$ cat src/rtl/pwm_cmd_ramp.sv
`default_nettype none
// ============================================================================
// Module   : pwm_cmd_ramp
// Purpose  : Slew-rate limiter feeding the PWM core's 16-bit data_in.
//            Accepts {dir, mag[14:0]} targets over a valid/ready handshake.
//            Ramps the applied command toward the target by STEP per tick.
//            On a direction change it ramps to zero, holds DEAD_TICKS ticks
//            at zero, then flips direction and ramps back up.
// Ports    : clk        in   system clock
//            rst        in   synchronous active-high reset
//            tgt_valid  in   target word valid
//            tgt_data   in   target word {dir, mag[14:0]}
//            tgt_ready  out  target can be accepted (equals settled)
//            cmd_out    out  applied command {dir, mag}
//            settled    out  tracking and command equals latched target
//            reversing  out  high while decelerating or in dead time
// Revision : 1.0 - initial release
// ============================================================================
module pwm_cmd_ramp #(
  parameter int TICK_DIV   = 2000,
  parameter int STEP       = 10,
  parameter int DEAD_TICKS = 5,
  parameter int MAX_MAG    = 32767
) (
  input  logic        clk,
  input  logic        rst,
  input  logic        tgt_valid,
  input  logic [15:0] tgt_data,
  output logic        tgt_ready,
  output logic [15:0] cmd_out,
  output logic        settled,
  output logic        reversing
);

  localparam int PW = (TICK_DIV > 1) ? $clog2(TICK_DIV) : 1;
  localparam int DW = $clog2(DEAD_TICKS + 1);
  localparam logic [PW-1:0] TICK_LAST = PW'(TICK_DIV - 1);
  localparam logic [DW-1:0] DEAD_INIT = DW'(DEAD_TICKS);
  localparam logic [14:0]   STEP_C    = 15'(STEP);
  localparam logic [14:0]   MAX_C     = 15'(MAX_MAG);

  typedef enum logic [1:0] {
    S_TRACK = 2'd0,
    S_DECEL = 2'd1,
    S_DEAD  = 2'd2
  } state_t;

  state_t          state, state_n;
  logic [PW-1:0]   presc;
  logic [14:0]     mag, mag_n;
  logic            cur_dir, dir_n;
  logic            tgt_dir, tdir_n;
  logic [14:0]     tgt_mag, tmag_n;
  logic [DW-1:0]   dead_cnt, dead_n;
  logic            tick;
  logic            accept;
  logic [14:0]     diff;
  logic [14:0]     step_amt;
  logic [14:0]     toward;
  logic [14:0]     down;
  logic            settled_n;

  assign tick      = (presc == TICK_LAST);
  assign accept    = tgt_valid && tgt_ready;
  assign tgt_ready = settled;
  assign cmd_out   = {cur_dir, mag};

  // Step clamped to the remaining distance so the ramp lands exactly.
  assign diff     = (tgt_mag > mag) ? (tgt_mag - mag) : (mag - tgt_mag);
  assign step_amt = (diff < STEP_C) ? diff : STEP_C;
  assign toward   = (tgt_mag > mag) ? (mag + step_amt) : (mag - step_amt);
  assign down     = (mag < STEP_C) ? 15'd0 : (mag - STEP_C);

  always_comb begin
    state_n = state;
    mag_n   = mag;
    dir_n   = cur_dir;
    dead_n  = dead_cnt;
    tdir_n  = tgt_dir;
    tmag_n  = tgt_mag;

    // Tick logic uses the target latched before this edge, so a tick that
    // coincides with a transfer acts on the old target.
    if (tick) begin
      case (state)
        S_TRACK: begin
          if (tgt_dir == cur_dir || tgt_mag == 15'd0) begin
            mag_n = toward;
          end else if (mag != 15'd0) begin
            state_n = S_DECEL;
          end else begin
            state_n = S_DEAD;
            dead_n  = DEAD_INIT;
          end
        end
        S_DECEL: begin
          mag_n = down;
          if (down == 15'd0) begin
            state_n = S_DEAD;
            dead_n  = DEAD_INIT;
          end
        end
        S_DEAD: begin
          dead_n = dead_cnt - DW'(1);
          if (dead_cnt == DW'(1)) begin
            dir_n   = tgt_dir;
            state_n = S_TRACK;
          end
        end
        default: state_n = S_TRACK;
      endcase
    end

    if (accept) begin
      tdir_n = tgt_data[15];
      tmag_n = (tgt_data[14:0] > MAX_C) ? MAX_C : tgt_data[14:0];
    end
  end

  // A zero-magnitude target carries no meaningful direction: reaching zero
  // in either direction counts as settled, otherwise the block would never
  // reopen its handshake after a "stop in the other direction" target.
  assign settled_n = (state_n == S_TRACK) && (mag_n == tmag_n) &&
                     ((dir_n == tdir_n) || (tmag_n == 15'd0));

  always_ff @(posedge clk) begin
    if (rst) begin
      state     <= S_TRACK;
      presc     <= '0;
      mag       <= '0;
      cur_dir   <= 1'b0;
      tgt_dir   <= 1'b0;
      tgt_mag   <= '0;
      dead_cnt  <= '0;
      settled   <= 1'b1;
      reversing <= 1'b0;
    end else begin
      state     <= state_n;
      presc     <= tick ? '0 : (presc + PW'(1));
      mag       <= mag_n;
      cur_dir   <= dir_n;
      tgt_dir   <= tdir_n;
      tgt_mag   <= tmag_n;
      dead_cnt  <= dead_n;
      settled   <= settled_n;
      reversing <= (state_n != S_TRACK);
    end
  end

endmodule
`default_nettype wire

$ cat config.mk
export PLATFORM = asap7
export DESIGN_NAME = pwm_cmd_ramp
export DESIGN_NICKNAME = d
export VERILOG_FILES = /design/src/rtl/pwm_cmd_ramp.sv
export SDC_FILE = /design/constraint.sdc
export NUM_CORES = 1
export LEC_CHECK = 0
export ABC_AREA = 1
export ABC_CLOCK_PERIOD_IN_PS = 770
export BUFFER_PORTS_ARGS = -buffer_cell BUFx4_ASAP7_75t_R
export CORE_MARGIN = 1.2
export CORE_UTILIZATION = 57
export CORNER = TC
export CTS_CLUSTER_SIZE = 40
export DETAILED_ROUTE_END_ITERATION = 6
export PLACE_DENSITY = 0.78
export REMOVE_ABC_BUFFERS = 1
export SKIP_CTS_REPAIR_TIMING = 1
export SLEW_MARGIN = 25
export SYNTH_ARGS = -nofsm -noshare
export SYNTH_HDL_FRONTEND = slang
export SYNTH_SLANG_ARGS = --single-unit
$ cat constraint.sdc
# times in ps, capacitances in fF
create_clock -name clk -period 770 [get_ports clk]
set_input_delay 154 -clock clk [delete_from_list [all_inputs] [get_ports clk]]
set_output_delay 154 -clock clk [all_outputs]
set_load 5 [all_outputs]
# Word level (Yosys, flattened, before mapping)
# Index checks and enable logic that the tools add are counted.
# totals
ff_bits	50
latch_bits	0
mem_bits_rw	0
mem_bits_ro	0
inputBits	19
n_memories	0
# classes
n_addsub	7
n_mul	0
n_div	0
magnitude_cmp	3
eq_ne	10
n_shift	0
muxes	22
n_bitwise	0
reduce_logical	15
# ops
op	n
15-bit two-way mux	7
15-bit zero test	3
15-bit subtractor	3
15-bit by 4-bit < comparator with 1-bit output, second input constant	2
15-bit case mux with 2 select lines	1
15-bit adder	1
15-bit equality test	1
15-bit > comparator	1
15-bit nonzero test	1
15-bit by 4-bit subtractor with 15-bit output, second input constant	1
11-bit by 1-bit adder with 11-bit output, second input constant	1
11-bit equality test, second input constant	1
2-bit two-way mux	5
3-bit two-way mux	3
3-bit case mux with 3 select lines	1
2-bit != test, second input constant	3
2-bit case mux with 3 select lines	1
5-bit AND reduction	1
2-bit zero test	2
1-bit two-way mux	4
3-bit by 1-bit equality test with 1-bit output, second input constant	1
1-bit logical AND	3
3-bit nonzero test	1
3-bit by 1-bit subtractor with 3-bit output, second input constant	1
6 further kinds	8

# Longest topological paths before layout
# logic_depth
ltp_word	12
ltp_mapped	38
ltp_nobuf	37

# Worst setup path before layout
# OpenSTA, ideal clock, no wires.
# synth_timing
kind	register to register
start	reg tgt_mag[1]
end	reg settled
arrival_time_ps	837.5
t_required_ps	749.2
setup_slack_ps	-88.3
stages_incl_launch_ff	36
period_less_slack_ps	858.3
cell_sequence	DFFHQNx1 BUFx3 XNOR2x2 NAND2x1 NOR2x1 NAND2x2 NOR2x2 BUFx12f AOI21x1 BUFx12f NOR2x1 OAI21x1 AND2x2 OAI21x1 NAND2x1 NOR2x2 AOI21x1 XOR2x2 FAx1 INVx1 FAx1 INVx1 AND3x1 AO21x1 AO21x1 AO21x1 XOR2x2 NOR2x1 OAI21x1 OAI21x1 AND2x2 NOR3x1 NAND3x1 AOI211x1 NAND3x1 OAI21x1
# synth_via
elab_chain_len	12
elab_cells_between_ends	24
# synth_lines
element	line	source
start, declared	53	logic [14:0] tgt_mag, tmag_n;
start signal, assigned	143	tgt_mag <= tmag_n;
15-bit subtractor / 15-bit > comparator (equally long branches)	69, 71	
15-bit two-way mux	69	assign diff = (tgt_mag > mag) ? (tgt_mag - mag) : (mag - tgt_mag);
15-bit by 4-bit < comparator with 1-bit output	70	assign step_amt = (diff < STEP_C) ? diff : STEP_C;
15-bit two-way mux	70	
15-bit subtractor / 15-bit adder (equally long branches)	71	assign toward = (tgt_mag > mag) ? (mag + step_amt) : (mag - step_amt);
15-bit two-way mux	71	
15-bit two-way mux	87	if (tgt_dir == cur_dir || tgt_mag == 15'd0) begin
15-bit case mux with 2 select lines	85	case (state)
15-bit two-way mux	84	if (tick) begin
15-bit equality test	123	assign settled_n = (state_n == S_TRACK) && (mag_n == tmag_n) &&
1-bit logical AND	123	
1-bit logical AND *	123	
end signal, assigned	145	settled <= settled_n;
end, declared	31	output logic settled,
# Every way passes the cells marked *; elsewhere a longest branch is shown, timed or not.
# A chain may end at the register's enable or synchronous reset.

# Worst setup path after layout
# layout_timing
start	reg tgt_mag[0]
end	reg settled
# Same word-level chain as after synthesis.

==> metrics.yaml <==
outcome: "finished, violations left"
violations: "negative setup slack"
worst_slew_pin_slew_ps: 121
slew-limit-headroom: 0.621
tritoncts: "built"
routed_wl_um: 2700
drtIter0Drc: 162
layoutNonFillerInstCount: 1405
yosysSeqAreaShare: 0.134
rsz0062_at_grt: "yes"
worst_ep_required_time_ps: 815
placed_area_um2: 134
cts_made_buffers: 5
cp-end-kind: "register"
grt_pass1_vias: 8572
grt_max_degree: 29
crit_top_cell: "OAI21x1"
drcViolationCount: 0
core_area_um2: 186
grt_pass1_wl_um: 4170
fmax_ghz: 1.19
ys.flop_type: "DFFHQNx1"
fillers: 944
dieArea_um2: 263
ir_drop_mv: 0.890
cts.sink_count: 50
initial_core_util: 0.586
overflow: 0
insertion_delay_ps: 61
hpwl_um: 2260
dr.pass1.iters: 4
rr_startpoint: "tgt_mag[0]$_SDFF_PP0_"
area_growth_pct: 26.9
hp-class: "register to register"
netlist_area_um2: 109
multiInputGateArea_um2: 83.1
arrival_ps: 888
period_share: 1.10
ff_latch_area_um2: 14.6
finalMaxSlewViolations: 0
yosys-top-cells-area: "DFFHQNx1 13%, NOR2x1 13%, OAI21x1 11%, AOI21x1 10%, NAND2x1 8.4%"
hold_violations: 0
holdCritStartpoint: "presc[9]$_SDFF_PP0_"
num_vias: 9703
path_max_fanout: 4
synth.distinct_cells: 38
cts.clk_slew.worst_paths_ps: 32
yosys_register_bits: 50
synth.yosys.warnings: 1
start_kind: "register"
rows: 50
die_w_um: 16.2
htreeDepth: 2
wire_per_inst_um: 1.92
maxCapViolCount: 0
crit_start: "tgt_mag[0]$_SDFF_PP0_"
num_antenna_cells: 0
synthArstFlopShare: 0
gp_congestion: 0.615
setup_viol: 1
num_io_pins: 38
p_per_area_mw_per_mm2: 2780
crit_type: "register to register"
clk_path_buf_depth: 2
ctsRootBufferMaster: "BUFx4"
period_minus_slack_ps: 843
layout_setup_ws_ps: -73.3
yosysTopAreaCell: "DFFHQNx1"
viasPerCell: 6.91
track_usage: 0.121
holdWs_ps: 65.2
synth_cells: 1024
chipHeight_um: 16.2
clock_skew_ps: 5.46
dpl.cell_count: 1368
yosysTopAreaCellShare: 0.134
leakagePower_nw: 150
final_nets: 1326
finish.utilization: 0.743
fin_area_um2: 138
drive_gt1_frac: 0.386
slowest_stage: "DFFHQNx1"
p_total_uw: 384
slowest_delay_ps: 62
synth_area_per_cell_um2: 0.106
port_buffers: 37
drtAntennaViolNets: 0
[flip-flops by register name, indices dropped and copies added (netlist names), 2 cells and up]
signal / count
presc: 11
state: 2
tgt_mag: 15
mag: 15
dead_cnt: 3
[final cells by class]
class / count / share of cell area
inverter: 161 / 0.0535
clock buffer: 7 / 0.00506
multi-input combinational: 768 / 0.602
timing repair buffer: 318 / 0.212
sequential: 50 / 0.106
clock inverter: 1 / 0.000844
tap: 100 / 0.0211
[logic make-up after synthesis]
group / after synthesis / synth area share
and+or+nand+nor: 408 / 0.363
AOI/OAI and AO/OA: 304 / 0.311
buffers and inverters: 206 / 0.108
xor gates and xnor gates: 53 / 0.0782
DFF: 50 / 0.134
adders and majority gates: 3 / 0.00562
[per-stage QoR]
stage                     setup TNS, ps  setup WS [ps]
after detailed placement          -61.7          -61.7
final                             -73.3          -73.3
after CTS                         -67.5          -67.5
after floorplan                   -1944           -282
after global routing               -113          -92.7
after global placement            -48.8          -48.8
[path summary, 6_finish.rpt]
check	end	slack, ps	depth (start not counted)
worst max register to register	settled$_SDFF_PP1_	-73	37
worst min register to register	presc[9]$_SDFF_PP0_	65	2
worst max-delay path	settled$_SDFF_PP1_	-73	37
worst min-delay path	presc[9]$_SDFF_PP0_	65	2
[metal layers]
| layer | vias up | track usage | wire, um |
|---|---|---|---|
| M4 | 43 | 0.0158 | 312 |
| M6 | 0 | 0 | 0 |
| M7 | - | 0 | 0 |
| M1 | 3841 | - | - |
| M3 | 655 | 0.264 | 1430 |
| M5 | 0 | 0.0132 | 35 |
| M2 | 5164 | 0.284 | 926 |
[placed cells by master, fill, tap and decap left out, types with 11 or more instances in the layout]
cell type	instances
XNOR2x2	14
BUFx3	264
NAND2x2	17
INVx2	15
BUFx4	42
NOR2x2	18
XOR2x2	38
OA21x2	28
AO21x1	54
AOI21x1	96
BUFx6f	16
NOR2x1	151
DFFHQNx1	49
NAND3x1	13
AND2x2	37
AND3x1	26
INVx1	144
NAND2x1	102
NOR3x1	16
OR3x1	11
OAI21x1	107
[power by group]
group / leakage, nW / internal [mW] / switching [mW]
Sequential: 11.1 / 0.0784 / 0.00174
Combinational: 138 / 0.120 / 0.142
Clock: 0.955 / 0.0164 / 0.0259
Total: 150 / 0.215 / 0.169
[synthesized netlist by cell type (3+ instances only)]
library cell	number
BUFx6f	7
NOR3x1	16
AND3x1	26
INVx1	149
AOI21x1	96
AND5x1	4
AOI22x1	4
BUFx4f	4
NAND2x1	105
OA21x2	28
AO32x1	3
AO21x1	55
NAND3x1	13
BUFx3	10
OAI22x1	4
XNOR2x2	14
OR2x2	3
INVx2	10
NAND2x2	14
OAI21x1	107
AND4x1	9
DFFHQNx1	50
AND2x2	37
XOR2x2	38
FAx1	3
NOR2x2	11
BUFx2	22
NOR2x1	158
OR3x1	11
[critical path, delay by kind of cell, from the launching register on]
| kind | cells | cell delay (ps) |
|---|---|---|
| compound gates | 12 | 253 |
| flops | 1 | 62 |
| simple gates | 13 | 222 |
| buf+inv | 7 | 130 |
| fa+ha+maj | 3 | 85 |
| xor+xnor | 2 | 68 |
Note: power is estimated with default switching activity, not from simulation.
